Note: the PDK is modified. The flow below ran on ASAP7 with modified .lib files, in which the cells' delays, pin capacitances and power were randomly rescaled. The results are therefore not those of the original ASAP7. The other PDK files (.lef, .gds, wire RC) are unchanged.

===== src/rtl/register_file.sv =====
// -----------------------------------------------------------------------------
// register_file
//
// General-purpose register bank for the MIPS decode stage. It holds SIZE_REG
// registers of BITS_SIZE bits; register 0 always reads as zero. It is written
// by the write-back stage and read by decode.
//
// Ports:
//   i_clk          system clock; all state updates on the rising edge
//   i_reset        synchronous, active-high; clears every register and the
//                  debug output register
//   i_enable       pipeline step enable; gates writes only, not reads
//   i_reg_write    write-back write enable
//   i_write_addr   destination register (rd, rt or 31 for JAL)
//   i_write_data   write-back data
//   i_read_addr_a  rs address
//   i_read_addr_b  rt address
//   o_read_data_a  rs operand (combinational, with same-cycle write bypass)
//   o_read_data_b  rt operand (combinational, with same-cycle write bypass)
//   i_debug_addr   debug unit register select
//   o_debug_data   registered debug read data (stored contents, no bypass)
// -----------------------------------------------------------------------------
module register_file #(
    parameter int BITS_REGS = 5,
    parameter int BITS_SIZE = 32,
    parameter int SIZE_REG  = 32
) (
    input  logic                 i_clk,
    input  logic                 i_reset,
    input  logic                 i_enable,
    input  logic                 i_reg_write,
    input  logic [BITS_REGS-1:0] i_write_addr,
    input  logic [BITS_SIZE-1:0] i_write_data,
    input  logic [BITS_REGS-1:0] i_read_addr_a,
    input  logic [BITS_REGS-1:0] i_read_addr_b,
    output logic [BITS_SIZE-1:0] o_read_data_a,
    output logic [BITS_SIZE-1:0] o_read_data_b,
    input  logic [BITS_REGS-1:0] i_debug_addr,
    output logic [BITS_SIZE-1:0] o_debug_data
);

    // Register array, kept in flops so both read ports are combinational.
    logic [BITS_SIZE-1:0] regs_q [SIZE_REG];
    logic [BITS_SIZE-1:0] regs_d [SIZE_REG];

    logic [BITS_SIZE-1:0] debug_q;
    logic [BITS_SIZE-1:0] debug_d;

    // A write only takes effect when enabled and not aimed at r0. The same
    // term qualifies the read bypass, so a discarded write is never forwarded.
    logic wr_en;
    assign wr_en = i_reg_write && i_enable && (i_write_addr != '0);

    // Next-state for the array. r0 is forced to zero so it never holds data.
    always_comb begin
        regs_d[0] = '0;
        for (int i = 1; i < SIZE_REG; i++) begin
            regs_d[i] = regs_q[i];
            if (wr_en && (i_write_addr == BITS_REGS'(i))) begin
                regs_d[i] = i_write_data;
            end
        end
    end

    // Debug samples stored contents only; a write on the same edge is not
    // visible until the following edge.
    always_comb begin
        debug_d = regs_q[i_debug_addr];
    end

    // Reset wins over a simultaneous write: that write is lost.
    always_ff @(posedge i_clk) begin
        if (i_reset) begin
            for (int i = 0; i < SIZE_REG; i++) begin
                regs_q[i] <= '0;
            end
            debug_q <= '0;
        end else begin
            for (int i = 0; i < SIZE_REG; i++) begin
                regs_q[i] <= regs_d[i];
            end
            debug_q <= debug_d;
        end
    end

    // Read ports: r0 reads zero, a matching qualified write is forwarded
    // (write-before-read), otherwise the stored value is returned. The bypass
    // does not look at i_reset, so it still forwards while reset is asserted.
    always_comb begin
        if (i_read_addr_a == '0) begin
            o_read_data_a = '0;
        end else if (wr_en && (i_write_addr == i_read_addr_a)) begin
            o_read_data_a = i_write_data;
        end else begin
            o_read_data_a = regs_q[i_read_addr_a];
        end
    end

    always_comb begin
        if (i_read_addr_b == '0) begin
            o_read_data_b = '0;
        end else if (wr_en && (i_write_addr == i_read_addr_b)) begin
            o_read_data_b = i_write_data;
        end else begin
            o_read_data_b = regs_q[i_read_addr_b];
        end
    end

    assign o_debug_data = debug_q;

endmodule


===== config.mk =====
export PLATFORM = asap7
export DESIGN_NAME = register_file
export DESIGN_NICKNAME = d
export VERILOG_FILES = /design/src/rtl/register_file.sv
export SDC_FILE = /design/constraint.sdc
export NUM_CORES = 2
export LEC_CHECK = 0
export ABC_AREA = 1
export ABC_CLOCK_PERIOD_IN_PS = 480
export BUFFER_PORTS_ARGS = -buffer_cell BUFx4_ASAP7_75t_R
export CORE_UTILIZATION = 40
export CORNER = TC
export CTS_CLUSTER_SIZE = 25
export DETAILED_ROUTE_END_ITERATION = 8
export GPL_TIMING_DRIVEN = 0
export SYNTH_ARGS = -nofsm -noshare
export SYNTH_HDL_FRONTEND = slang
export SYNTH_SLANG_ARGS = --single-unit
export TC_NLDM_LIB_FILES = /design/modified/asap7sc7p5t_AO_RVT_TT_nldm_211120.lib /design/modified/asap7sc7p5t_INVBUF_RVT_TT_nldm_220122.lib /design/modified/asap7sc7p5t_OA_RVT_TT_nldm_211120.lib /design/modified/asap7sc7p5t_SIMPLE_RVT_TT_nldm_211120.lib /design/modified/asap7sc7p5t_SEQ_RVT_TT_nldm_220123.lib

===== constraint.sdc =====
# times in ps, capacitances in fF
create_clock -name i_clk -period 480 [get_ports i_clk]
set_clock_uncertainty 5 [all_clocks]
set_input_delay 72 -clock i_clk [delete_from_list [all_inputs] [get_ports i_clk]]
set_output_delay 72 -clock i_clk [all_outputs]
set_load 0.5 [all_outputs]

===== asap7_excerpts/config.mk =====
# Excerpt of asap7/config.mk
# A value set with ?= is a default, which the design's own settings replace.
export DONT_USE_CELLS          = *x1p*_ASAP7* *xp*_ASAP7*
export DONT_USE_CELLS          += SDF* ICG*
export MIN_ROUTING_LAYER       ?= M2
export MIN_CLK_ROUTING_LAYER   ?= M4
export MAX_ROUTING_LAYER       ?= M7

===== asap7_excerpts/tech.lef =====
# Excerpt of asap7/lef/asap7_tech_1x_201209.lef
LAYER M1
  TYPE ROUTING ;
  DIRECTION VERTICAL ;
  PITCH 0.036 ;
  WIDTH 0.018 ;
END M1
LAYER M2
  TYPE ROUTING ;
  DIRECTION HORIZONTAL ;
  WIDTH 0.018 ;
  PITCH 0.045 0.036 ;
END M2
LAYER M3
  TYPE ROUTING ;
  DIRECTION VERTICAL ;
  PITCH 0.036 ;
  WIDTH 0.018 ;
END M3
LAYER M4
  TYPE ROUTING ;
  DIRECTION HORIZONTAL ;
  PITCH 0.048 ;
  WIDTH 0.024 ;
END M4
LAYER M5
  TYPE ROUTING ;
  DIRECTION VERTICAL ;
  PITCH 0.048 ;
  WIDTH 0.024 ;
END M5
LAYER M6
  TYPE ROUTING ;
  DIRECTION HORIZONTAL ;
  PITCH 0.064 ;
  WIDTH 0.032 ;
END M6
LAYER M7
  TYPE ROUTING ;
  DIRECTION VERTICAL ;
  PITCH 0.064 ;
  WIDTH 0.032 ;
  TYPE ROUTING ;
  DIRECTION VERTICAL ;
END M7
# Excerpt of asap7/lef/asap7sc7p5t_28_R_1x_220121a.lef
SITE asap7sc7p5t
  CLASS CORE ;
  SIZE 0.054 BY 0.270 ;
END asap7sc7p5t

===== asap7_excerpts/setRC.tcl =====
# Excerpt of asap7/setRC.tcl
# Resistance in kohm and capacitance in fF, per um of wire. Final timing uses extracted values instead.
set_layer_rc -layer M2 -resistance 4.62311E-02 -capacitance 1.84542E-01
set_layer_rc -layer M3 -resistance 3.63251E-02 -capacitance 1.53955E-01
set_layer_rc -layer M4 -resistance 2.03083E-02 -capacitance 1.89434E-01
set_layer_rc -layer M5 -resistance 1.93005E-02 -capacitance 1.71593E-01
set_layer_rc -layer M6 -resistance 1.18619E-02 -capacitance 1.76146E-01
set_layer_rc -layer M7 -resistance 1.25311E-02 -capacitance 1.47030E-01
set_wire_rc -signal -resistance 3.23151E-02 -capacitance 1.73323E-01
set_wire_rc -clock -resistance 5.13971E-02 -capacitance 1.44549E-01

===== asap7_excerpts/modified/cells.lib =====
/* modified .lib (not the original values) */
/* Excerpt of the modified library that the flow read. Cells: for some kinds of gate, the type with
   the most total area after synthesis. It also covers part of the worst setup path after synthesis.
   Delay tables are given for some arcs of that path, cut to the rows and columns near its slews and
   loads. Where several tables fit an arc's edges, the slowest sets its delay; tables that set no
   delay on this path are left out. The other tables are samples, cut to their first index points.
   All files have the units and conditions of the first. Other cells, attributes and tables are
   omitted. */
/* /design/modified/asap7sc7p5t_AO_RVT_TT_nldm_211120.lib (modified) */
library (asap7sc7p5t_AO_RVT_TT_nldm_211120) {
  delay_model : table_lookup;
  capacitive_load_unit (1,ff);
  leakage_power_unit : "1pW";
  time_unit : "1ps";
  voltage_unit : "1V";
  nom_voltage : 0.7;
  lu_table_template (delay_template_7x7_x1) {
    variable_1 : input_net_transition;
    variable_2 : total_output_net_capacitance;
  }
  cell (AO21x1_ASAP7_75t_R) {
    area : 0.08748;
    leakage_power () {
      value : 328.812;
    }
    pin (Y) {
      direction : output;
      function : "(A1 * A2) + (B)";
      timing () {
        related_pin : "A1";
        timing_sense : positive_unate;
        timing_type : combinational;
        cell_rise (delay_template_7x7_x1) {
          index_1 ("5, 10");
          index_2 ("0.72, 1.44, 2.88");
          values ( \
            "21.5405, 25.7683, 33.4508", \
            "22.9718, 27.1976, 34.873" \
          );
        }
      }
    }
    pin (A1) {
      direction : input;
      capacitance : 0.761754;
      rise_capacitance : 0.761754;
      fall_capacitance : 0.750046;
    }
    pin (A2) {
      direction : input;
      capacitance : 0.780927;
      rise_capacitance : 0.780927;
      fall_capacitance : 0.780366;
    }
    pin (B) {
      direction : input;
      capacitance : 0.78191;
      rise_capacitance : 0.773379;
      fall_capacitance : 0.78191;
    }
  }
}
/* /design/modified/asap7sc7p5t_INVBUF_RVT_TT_nldm_220122.lib (modified) */
library (asap7sc7p5t_INVBUF_RVT_TT_nldm_211120) {
  lu_table_template (delay_template_7x7_x1) {
    variable_1 : input_net_transition;
    variable_2 : total_output_net_capacitance;
  }
  cell (BUFx2_ASAP7_75t_R) {
    area : 0.0729;
    leakage_power () {
      value : 381.993;
    }
    pin (Y) {
      direction : output;
      function : "A";
      timing () {
        related_pin : "A";
        timing_sense : positive_unate;
        timing_type : combinational;
        cell_rise (delay_template_7x7_x1) {
          index_1 ("10, 20, 40, 80");
          index_2 ("5.76, 11.52, 23.04");
          values ( \
            "39.4495, 55.4449, 87.1783", \
            "43.8338, 59.8255, 91.6245", \
            "51.6008, 67.6609, 99.3783", \
            "62.0148, 78.1612, 109.954" \
          );
        }
      }
    }
    pin (A) {
      direction : input;
      capacitance : 0.496879;
      rise_capacitance : 0.496879;
      fall_capacitance : 0.496834;
    }
  }
  cell (BUFx3_ASAP7_75t_R) {
    area : 0.08748;
    pin (Y) {
      direction : output;
      function : "A";
      timing () {
        related_pin : "A";
        timing_sense : positive_unate;
        timing_type : combinational;
        cell_fall (delay_template_7x7_x1) {
          index_1 ("5, 10, 20, 40");
          index_2 ("1.44, 2.88, 5.76, 11.52");
          values ( \
            "23.1289, 26.2247, 31.4493, 40.6928", \
            "25.4827, 28.5873, 33.8098, 43.0847", \
            "30.6113, 33.6886, 38.8822, 47.9218", \
            "39.2378, 42.4751, 47.8409, 57.1503" \
          );
        }
      }
    }
    pin (A) {
      direction : input;
      capacitance : 0.585519;
      rise_capacitance : 0.585519;
      fall_capacitance : 0.585496;
    }
  }
  cell (INVx1_ASAP7_75t_R) {
    area : 0.04374;
    leakage_power () {
      value : 82.8773;
    }
    pin (Y) {
      direction : output;
      function : "!A";
      timing () {
        related_pin : "A";
        timing_sense : negative_unate;
        timing_type : combinational;
        cell_rise (delay_template_7x7_x1) {
          index_1 ("5, 10");
          index_2 ("0.72, 1.44, 2.88");
          values ( \
            "9.39372, 13.3841, 21.1827", \
            "11.8311, 15.7976, 23.5455" \
          );
        }
      }
    }
    pin (A) {
      direction : input;
      capacitance : 0.743914;
      rise_capacitance : 0.743914;
      fall_capacitance : 0.743576;
    }
  }
}
/* /design/modified/asap7sc7p5t_OA_RVT_TT_nldm_211120.lib (modified) */
library (asap7sc7p5t_OA_RVT_TT_nldm_211120) {
  lu_table_template (delay_template_7x7_x1) {
    variable_1 : input_net_transition;
    variable_2 : total_output_net_capacitance;
  }
  cell (OAI22x1_ASAP7_75t_R) {
    area : 0.1458;
    leakage_power () {
      value : 321.978;
    }
    pin (Y) {
      direction : output;
      function : "(!A1 * !A2) + (!B1 * !B2)";
      timing () {
        related_pin : "A1";
        timing_sense : negative_unate;
        timing_type : combinational;
        cell_rise (delay_template_7x7_x1) {
          index_1 ("5, 10, 20");
          index_2 ("0.72, 1.44");
          values ( \
            "12.2857, 15.8027", \
            "13.7678, 17.2953", \
            "16.4846, 20.3344" \
          );
        }
      }
    }
    pin (A1) {
      direction : input;
      capacitance : 1.41276;
      rise_capacitance : 1.39157;
      fall_capacitance : 1.41276;
    }
    pin (A2) {
      direction : input;
      capacitance : 1.59482;
      rise_capacitance : 1.59482;
      fall_capacitance : 1.5923;
    }
    pin (B1) {
      direction : input;
      capacitance : 1.29195;
      rise_capacitance : 1.28973;
      fall_capacitance : 1.29195;
    }
    pin (B2) {
      direction : input;
      capacitance : 1.48076;
      rise_capacitance : 1.48076;
      fall_capacitance : 1.46032;
    }
  }
}
/* /design/modified/asap7sc7p5t_SIMPLE_RVT_TT_nldm_211120.lib (modified) */
library (asap7sc7p5t_SIMPLE_RVT_TT_nldm_211120) {
  lu_table_template (delay_template_7x7_x1) {
    variable_1 : input_net_transition;
    variable_2 : total_output_net_capacitance;
  }
  power_lut_template (power_template_7x7_x1) {
    variable_1 : input_transition_time;
    variable_2 : total_output_net_capacitance;
  }
  cell (AND2x2_ASAP7_75t_R) {
    area : 0.08748;
    leakage_power () {
      value : 372.967;
    }
    pin (Y) {
      direction : output;
      function : "(A * B)";
      timing () {
        related_pin : "A";
        timing_sense : positive_unate;
        timing_type : combinational;
        cell_rise (delay_template_7x7_x1) {
          index_1 ("5, 10, 20");
          index_2 ("1.44, 2.88");
          values ( \
            "23.9384, 28.3526", \
            "25.4305, 29.8314", \
            "28.2745, 32.6678" \
          );
        }
      }
    }
    pin (A) {
      direction : input;
      capacitance : 0.642824;
      rise_capacitance : 0.642824;
      fall_capacitance : 0.625237;
    }
    pin (B) {
      direction : input;
      capacitance : 0.700008;
      rise_capacitance : 0.699613;
      fall_capacitance : 0.700008;
    }
  }
  cell (NAND2x1_ASAP7_75t_R) {
    area : 0.08748;
    leakage_power () {
      value : 192.507;
    }
    pin (Y) {
      direction : output;
      function : "(!A) + (!B)";
      timing () {
        related_pin : "B";
        timing_sense : negative_unate;
        timing_type : combinational;
        cell_rise (delay_template_7x7_x1) {
          index_1 ("10, 20");
          index_2 ("0.72, 1.44, 2.88");
          values ( \
            "9.6539, 12.5102, 18.0902", \
            "12.643, 15.9409, 21.5189" \
          );
        }
      }
      internal_power () {
        related_pin : "B";
        rise_power (power_template_7x7_x1) {
          index_1 ("5, 10");
          index_2 ("0.72, 1.44, 2.88");
          values ( \
            "0.186139, 0.193544, 0.199541", \
            "0.178816, 0.184618, 0.191328" \
          );
        }
      }
    }
    pin (A) {
      direction : input;
      capacitance : 1.0892;
      rise_capacitance : 1.0892;
      fall_capacitance : 1.04937;
    }
    pin (B) {
      direction : input;
      capacitance : 1.08936;
      rise_capacitance : 1.08773;
      fall_capacitance : 1.08936;
    }
  }
  cell (NOR2x1_ASAP7_75t_R) {
    area : 0.08748;
    pin (Y) {
      direction : output;
      function : "(!A * !B)";
      timing () {
        related_pin : "A";
        timing_sense : negative_unate;
        timing_type : combinational;
        cell_fall (delay_template_7x7_x1) {
          index_1 ("40, 80, 160");
          index_2 ("0.72, 1.44, 2.88");
          values ( \
            "15.0306, 18.2516, 23.2939", \
            "20.3237, 24.4091, 31.3727", \
            "27.469, 33.0743, 42.5495" \
          );
        }
      }
    }
    pin (A) {
      direction : input;
      capacitance : 0.961306;
      rise_capacitance : 0.925193;
      fall_capacitance : 0.961306;
    }
    pin (B) {
      direction : input;
      capacitance : 0.976493;
      rise_capacitance : 0.976493;
      fall_capacitance : 0.974122;
    }
  }
  cell (NOR3x1_ASAP7_75t_R) {
    area : 0.16038;
    leakage_power () {
      value : 181.751;
    }
    pin (Y) {
      direction : output;
      function : "(!A * !B * !C)";
      internal_power () {
        related_pin : "C";
        rise_power (power_template_7x7_x1) {
          index_1 ("5, 10, 20");
          index_2 ("0.72, 1.44");
          values ( \
            "0.464898, 0.465564", \
            "0.462548, 0.464161", \
            "0.459787, 0.461152" \
          );
        }
      }
    }
    pin (A) {
      direction : input;
      capacitance : 1.26321;
      rise_capacitance : 1.26321;
      fall_capacitance : 1.26025;
    }
    pin (B) {
      direction : input;
      capacitance : 1.22708;
      rise_capacitance : 1.17789;
      fall_capacitance : 1.22708;
    }
    pin (C) {
      direction : input;
      capacitance : 1.18579;
      rise_capacitance : 1.13141;
      fall_capacitance : 1.18579;
    }
  }
  cell (NOR3x2_ASAP7_75t_R) {
    area : 0.2916;
    pin (Y) {
      direction : output;
      function : "(!A * !B * !C)";
      timing () {
        related_pin : "A";
        timing_sense : negative_unate;
        timing_type : combinational;
        cell_rise (delay_template_7x7_x1) {
          index_1 ("10, 20, 40, 80");
          index_2 ("5.76, 11.52, 23.04");
          values ( \
            "16.357, 25.8188, 44.7336", \
            "18.755, 28.3928, 47.3043", \
            "23.4455, 33.3072, 52.3011", \
            "29.8272, 42.5859, 62.6357" \
          );
        }
      }
    }
    pin (A) {
      direction : input;
      capacitance : 2.55634;
      rise_capacitance : 2.55634;
      fall_capacitance : 2.54881;
    }
    pin (B) {
      direction : input;
      capacitance : 2.49997;
      rise_capacitance : 2.40213;
      fall_capacitance : 2.49997;
    }
    pin (C) {
      direction : input;
      capacitance : 2.30619;
      rise_capacitance : 2.19762;
      fall_capacitance : 2.30619;
    }
  }
  cell (OR3x1_ASAP7_75t_R) {
    area : 0.08748;
    leakage_power () {
      value : 271.663;
    }
    pin (Y) {
      direction : output;
      function : "(A) + (B) + (C)";
      timing () {
        related_pin : "B";
        timing_sense : positive_unate;
        timing_type : combinational;
        cell_fall (delay_template_7x7_x1) {
          index_1 ("5, 10, 20");
          index_2 ("0.72, 1.44, 2.88");
          values ( \
            "27.1559, 30.7189, 36.5775", \
            "28.2849, 31.8346, 37.7131", \
            "30.6564, 34.2077, 40.0827" \
          );
        }
      }
    }
    pin (A) {
      direction : input;
      capacitance : 0.538273;
      rise_capacitance : 0.538273;
      fall_capacitance : 0.536365;
    }
    pin (B) {
      direction : input;
      capacitance : 0.503286;
      rise_capacitance : 0.492986;
      fall_capacitance : 0.503286;
    }
    pin (C) {
      direction : input;
      capacitance : 0.503547;
      rise_capacitance : 0.492285;
      fall_capacitance : 0.503547;
    }
  }
  cell (XOR2x2_ASAP7_75t_R) {
    area : 0.16038;
    leakage_power () {
      value : 514.484;
    }
    pin (Y) {
      direction : output;
      function : "(A * !B) + (!A * B)";
      timing () {
        related_pin : "A";
        timing_sense : positive_unate;
        timing_type : combinational;
        when : "!B";
        cell_fall (delay_template_7x7_x1) {
          index_1 ("10, 20, 40");
          index_2 ("1.44, 2.88");
          values ( \
            "29.769, 33.6827", \
            "33.2239, 37.1256", \
            "40.2723, 44.1763" \
          );
        }
      }
    }
    pin (A) {
      direction : input;
      capacitance : 0.893212;
      rise_capacitance : 0.813973;
      fall_capacitance : 0.893212;
    }
    pin (B) {
      direction : input;
      capacitance : 0.94287;
      rise_capacitance : 0.94287;
      fall_capacitance : 0.935407;
    }
  }
}
/* /design/modified/asap7sc7p5t_SEQ_RVT_TT_nldm_220123.lib (modified) */
library (asap7sc7p5t_SEQ_RVT_TT_nldm_220123) {
  lu_table_template (delay_template_7x7) {
    variable_1 : input_net_transition;
    variable_2 : total_output_net_capacitance;
  }
  power_lut_template (passive_power_template_7x1) {
    variable_1 : input_transition_time;
  }
  cell (DFFHQNx1_ASAP7_75t_R) {
    area : 0.2916;
    leakage_power () {
      value : 349.2;
    }
    pin (QN) {
      direction : output;
      function : "IQN";
      timing () {
        related_pin : "CLK";
        timing_sense : non_unate;
        timing_type : rising_edge;
        cell_rise (delay_template_7x7) {
          index_1 ("5, 10, 20");
          index_2 ("0.72, 1.44");
          values ( \
            "56.7316, 62.6278", \
            "58.8197, 64.7225", \
            "62.7622, 68.6668" \
          );
        }
      }
    }
    pin (CLK) {
      direction : input;
      capacitance : 0.545946;
      rise_capacitance : 0.545637;
      fall_capacitance : 0.545946;
      internal_power () {
        when : "(!D * !QN)";
        fall_power (passive_power_template_7x1) {
          index_1 ("5, 10, 20");
          values ( \
            "0.304134, 0.302315, 0.299188" \
          );
        }
      }
    }
    pin (D) {
      direction : input;
      capacitance : 0.642645;
      rise_capacitance : 0.642645;
      fall_capacitance : 0.639062;
    }
    ff (IQN,IQNN) {
      clocked_on : "CLK";
      next_state : "!D";
    }
  }
}

Results with the modified .lib:
## Word-level counts from Yosys, hierarchy flattened

Memories as Yosys holds them, arrays and structs flattened. A register that Yosys moved wholly into a read port is not among the register bits.
Cells that the tools add are included.

- Bits in registers: 0
- RAM bits: 1,024
- Bits of input ports: 56
- Output and inout bits: 96
- Logic and storage cells: 236
- Memories kept: 1

- Eq/ne operators: 64
- Mux-type cells: 70
- Bitwise logic cells: 32
- Reduce and logical (&&, ||, !) cells: 69

Memory list:

| memory | words | bits a word | rd ports | clocked after Yosys merged registers in | wr ports | RTL line | RTL |
|---|---|---|---|---|---|---|---|
| regs_q | 32 | 32 | 3 | 1 | 32 | 43 | `logic [BITS_SIZE-1:0] regs_q [SIZE_REG];` |

Operators by type and width:

| cell | count |
|---|---|
| 2-to-1 mux 32 bit | 67 |
| equality test 5 bit, second input constant | 16 |
| AND reduction 2 bit | 31 |
| equality test 5 x 4 -> 1 bit, second input constant | 8 |
| logical AND 1 bit | 35 |
| OR 1 bit | 32 |
| inequality test 1 bit, second input constant | 31 |
| equality test 5 x 3 -> 1 bit, second input constant | 4 |
| equality test 5 x 2 -> 1 bit, second input constant | 2 |
| equality test 5 bit | 2 |
| zero test 5 bit | 2 |
| equality test 5 x 1 -> 1 bit, second input constant | 1 |
| nonzero test 5 bit | 1 |
| 2-to-1 mux 1 bit | 3 |

## Logic depth before layout (Yosys ltp)

- Depth in word-level cells: 6
- Gate-level depth with buffers: 13
- Mapped depth without buffers: 10

## Least setup slack after synthesis

Ideal clock, no wire load.

- Path type: input-to-output
- Start: input port i_read_addr_b[1]
- End: output port o_read_data_b[21]
- Arrival: 324.0 ps
- Data required time: 403.0 ps
- Path slack: 79.0 ps
- Stages: 9
- Buffers on the path: 3
- Cells stage by stage: BUFx3 BUFx3 XOR2x2 OR3x1 NOR3x2 BUFx2 NOR2x1 NAND2x1 NAND2x1

- Cells in the longest elaborated chain, start to end: 4
- Elaborated cells on any way between the ends: 6
- Those cells by class: eq/ne (1); mux (2); reduce/logical (2); memory (1)

Ends and longest elaborated chain:

| what | RTL line | RTL |
|---|---|---|
| start, declared | 35 | `input logic [BITS_REGS-1:0] i_read_addr_b,` |
| branches (longest 3 deep; another with memory (32 x 32 bit)) | n/a |  |
| 2-to-1 mux 32 bit (*) | 100 | `if (i_read_addr_b == '0) begin` |
| end, declared | 37 | `output logic [BITS_SIZE-1:0] o_read_data_b,` |

Every way passes the cells marked *.

## Worst setup path after layout

- Start: input port i_read_addr_b[0]
- End: output port o_read_data_b[12]

Same word-level chain as after synthesis.

## Use of the excerpt's cells after synthesis

Instances and area:

| cell type | count | area (um2) |
|---|---|---|
| NOR3x1 | 1,952 | 313.062 |
| DFFHQNx1 | 1,024 | 298.598 |
| NOR2x1 | 3,267 | 285.797 |
| NAND2x1 | 1,202 | 105.151 |
| AO21x1 | 1,003 | 87.742 |
| BUFx2 | 608 | 44.323 |
| INVx1 | 843 | 36.873 |
| AND2x2 | 277 | 24.232 |
| BUFx3 | 275 | 24.057 |
| OAI22x1 | 128 | 18.662 |
| OR3x1 | 37 | 3.237 |
| XOR2x2 | 6 | 0.962 |
| NOR3x2 | 2 | 0.583 |
| types not in the excerpt (19) | 681 | 73.206 |
| total | 11,305 | 1,316.487 |

## Slew, load and delay along the worst setup path after synthesis

Ideal clock, no wire load.

- Path type: input-to-output
- Input arrival: 72.0 ps

Arc by arc:

| cell type | arc | transitions | slew at the input (ps) | load capacitance (fF) | arc delay (ps) | arrival at the output (ps) |
|---|---|---|---|---|---|---|
| BUFx3 | A->Y | fall->fall | 0.0 | 2.52 | 23.1 | 95.1 |
| BUFx3 | A->Y | fall->fall | 14.6 | 6.35 | 37.1 | 132.2 |
| XOR2x2 | A->Y | fall->fall | 26.1 | 0.50 | 32.8 | 165.0 |
| OR3x1 | B->Y | fall->fall | 9.6 | 2.55 | 36.3 | 201.3 |
| NOR3x2 | A->Y | fall->rise | 23.7 | 6.95 | 21.6 | 222.9 |
| BUFx2 | A->Y | rise->rise | 33.1 | 9.25 | 58.7 | 281.6 |
| NOR2x1 | A->Y | rise->fall | 61.4 | 1.09 | 19.8 | 301.3 |
| NAND2x1 | B->Y | fall->rise | 20.0 | 1.09 | 14.3 | 315.7 |
| NAND2x1 | B->Y | rise->fall | 17.1 | 0.50 | 8.4 | 324.0 |

- Arrival: 324.0 ps
- Data required time: 403.0 ps
- Path slack: 79.0 ps

Results with the modified .lib:
==> out/summary.txt <==
=====================================================================================
Run status                                                               finished, violations left
Violations in the final reports                                          negative setup slack
CTS sink count                                                                   1024
Max-slew violation total from the final report                                      0
Top library cells by usage in the layout, fill and taps aside            NOR2x1 (3260), NOR3x1 (1952), NAND2x1 (1186)
Number of distinct library cells after synthesis                                   32
Overflow after GRT                                                                  0
Achievable frequency                                                         1.81 GHz
Number of filler cells placed in the layout                                     16400
Total of flip-flops plus latches after synthesis                                 1024
Area of the core                                                         0.00328 sq mm
Setup WS post-layout                                                         -73.6 ps
Total detailed-routing wirelength                                             57.4 mm
Post-Route Hold Slack                                                         19.4 ps
DRT Pass-1 Iters                                                                    5
Area of the multi-input gates                                               894 sq um
Vias in the first global route                                                  93300
Total GRT Usage                                                                 18.5%
Summed area of non-filler cells in the final layout                      0.00146 sq mm
Setup repair after global routing missed its margin                              true
Std-Cell Rows                                                                     212
Crit path DAT                                                                  477 ps
Setup violation total in the final timing report                                   64
Hold Violations, Final                                                              0
Clk pin slew, worst setup/hold paths                                            23 ps
Die extent in y                                                               59.4 um
Pin count of the biggest net entering global routing                               23
Ratio of total power to cell area                                        4090 mW/mm^2
GPL Wtd Cong                                                                    0.702
Number of input and output port buffers inserted                                  102
Most frequent standard cell in the layout excluding fill and tap cells         NOR2x1
Fraction of final layout cells with drive strength greater than 1               22.3%
Detailed-route via count                                                       112000
Number of instances in the synthesized netlist                                  11300
Clock period minus worst slack                                                 554 ps
Final core area utilization                                                     44.6%
Top-Level Pins                                                                    152
Global-route wire length before repair                                        73.4 mm
Clock network latency to the later pin of the worst-skew pair                  174 ps
Headroom to the max-slew limit                                                  3.48%
Total nets after synthesis                                                      11400
Area after DPL                                                           0.00135 sq mm
Synthesized area per cell                                                 0.116 sq um
Mapped Area                                                              0.00132 sq mm
Kind of capture point of the worst setup path                            primary output
Worst setup path category                                                   in -> out
Per-cell routed wire length                                                   4.47 um
Reported leakage power                                                        2580 nW
Sequential element share of the synthesized area                                22.7%
Post-route DRC violation count                                                      0
Antenna cells                                                                       0
Full die area                                                            0.00352 sq mm
Clock tree from TritonCTS                                                        done
Area growth, synth to finish                                                    11.1%
Worst reg2reg setup slack                                                      138 ps
ANT nets after route                                                                0
Data required time of the worst path                                           403 ps
Initial Util                                                                    40.1%
Half-perimeter wire length after detailed placement                           43.5 mm
Post-detailed-route via-to-cell ratio                                            8.74
Period utilisation layout                                                        115%
Nets@finish                                                                     12200
Critical Path Source Type                                                primary input
Sum of internal, switching and leakage power                                  5.98 mW
Buffer type at the clock tree root                                            BUFx16f
Overall die width                                                             59.4 um
H-tree depth                                                                        3
Transition time of the tightest slew-check pin                                 309 ps
DRT iter0 DRCs                                                                   1759
Count of synthesis-stage warnings from yosys                                        1
Path category of the worst min-delay check                                  in -> reg
Clock buffers created by TritonCTS                                                 76
Clock Path Buffers                                                                  4
Maximum resistive drop on vdd                                                 2.58 mV
Largest driver fanout on the critical path                                         10
Max capacitance violation total                                                     0
Storage element area                                                        299 sq um
=====================================================================================
==> synth_stat cells <==
cell	number	area [sq um]
INVx1	843	36.9
AND2x4	3	0.437
DFFHQNx1	1024	299
BUFx4	18	1.84
NAND2x1	1202	105
OAI22x1	128	18.7
BUFx2	608	44.3
INVx3	1	0.0729
BUFx12f	7	1.84
NAND2x2	6	0.875
NOR2x2	5	0.729
AO21x2	4	0.408
AO22x1	32	4.20
AOI21x1	2	0.233
BUFx5	26	3.03
OA21x2	133	13.6
INVx2	17	0.991
OR4x1	1	0.102
NOR2x1	3267	286
OAI21x1	64	7.46
AND2x2	277	24.2
XOR2x2	6	0.962
BUFx4f	29	3.38
AND4x1	64	6.53
XNOR2x2	4	0.642
OR3x1	37	3.24
NOR3x1	1952	313
AND3x1	202	17.7
BUFx6f	63	9.19
AO21x1	1003	87.7
BUFx3	275	24.1
NOR3x2	2	0.583
==> metrics by stage <==
| stage | setup TNS, ps | setup slack (ps) | cells |
|---|---|---|---|
| after CTS | -3807 | -70.4 | 12700 |
| final | -3703 | -73.6 | 12800 |
| after floorplan | 0 | 79.0 | 11300 |
| after global routing | -3743 | -72.6 | 12800 |
| after global placement | -10354 | -196 | 12000 |
| after detailed placement | -9294 | -180 | 12000 |
==> worst paths after layout <==
check / from / end / depth (start not counted)
worst max-delay path: i_read_addr_b[0] / o_read_data_b[12] / 13
worst min-delay path: i_write_data[0] / regs_q[4][0] / 5
worst max register to register: regs_q[11][1] / o_debug_data[1] / 9
worst min register to register: regs_q[14][15] / regs_q[14][15] / 1
==> cell families (layout without fill, tap and decap cells) <==
| kind of cell | after synthesis | after routing | synth area share, % |
|---|---|---|---|
| AND/OR/NAND/NOR | 7018 | 7018 | 57.6 |
| buffers and inverters | 1887 | 2788 | 9.54 |
| AO/OA/AOI/OAI | 1366 | 1366 | 10.0 |
| flip-flops | 1024 | 1024 | 22.7 |
| XOR/XNOR | 10 | 10 | 0.122 |
==> flip-flops by register name, indices dropped and copies added (netlist names) <==
signal	flops
regs_q	992
o_debug_data	32
==> metal layers <==
metal	GRT usage [%]	wire length [um]	share of wire, %	up-vias
M7	0.311	119	0.21	-
M6	0.237	155	0.27	37
M5	7.31	3680	6.4	149
M4	9.54	9140	16	2053
M3	37.7	27000	47	10700
M2	35.9	17200	30	61700
M1	-	-	-	37600
==> layout make-up <==
class	instances	share of cell area [%]
inverters	861	2.90
repair buffers	806	5.01
clock buffers	110	2.72
clock inverters	20	0.180
well taps	638	1.27
multi-input cells	8394	61.1
flip-flops and latches	1024	20.4
plain buffers	991	6.43
==> power by group <==
group | switching (mW) | total, mW | leakage (nW) | internal (mW)
logic | 1.53 | 2.14 | 2050 | 0.606
registers | 0.0720 | 1.45 | 345 | 1.38
clock network | 1.18 | 2.40 | 183 | 1.22
total | 2.78 | 5.98 | 2580 | 3.20
==> worst max-delay path: stages <==
cell and delay [ps]:
BUFx3 32, INVx2 36, BUFx4f 58, BUFx4f 59
NOR2x1 23, NOR3x1 15, NOR3x1 15, NOR3x1 23
NOR2x1 24, NAND2x1 17, NAND2x1 12, NAND2x1 25
BUFx6f 34
==> repair_timing <==
item / CTS / global route
hold endpoints to repair: 283 / 0
hold buffers: 123 / 0
setup buffers: 425 / 154
cloned: 0 / 1
gates resized for setup: 588 / 232
endpoints found under the setup margin: 64 / 64
pin swaps: 228 / 126
Note: power is estimated with default switching activity, not from simulation.
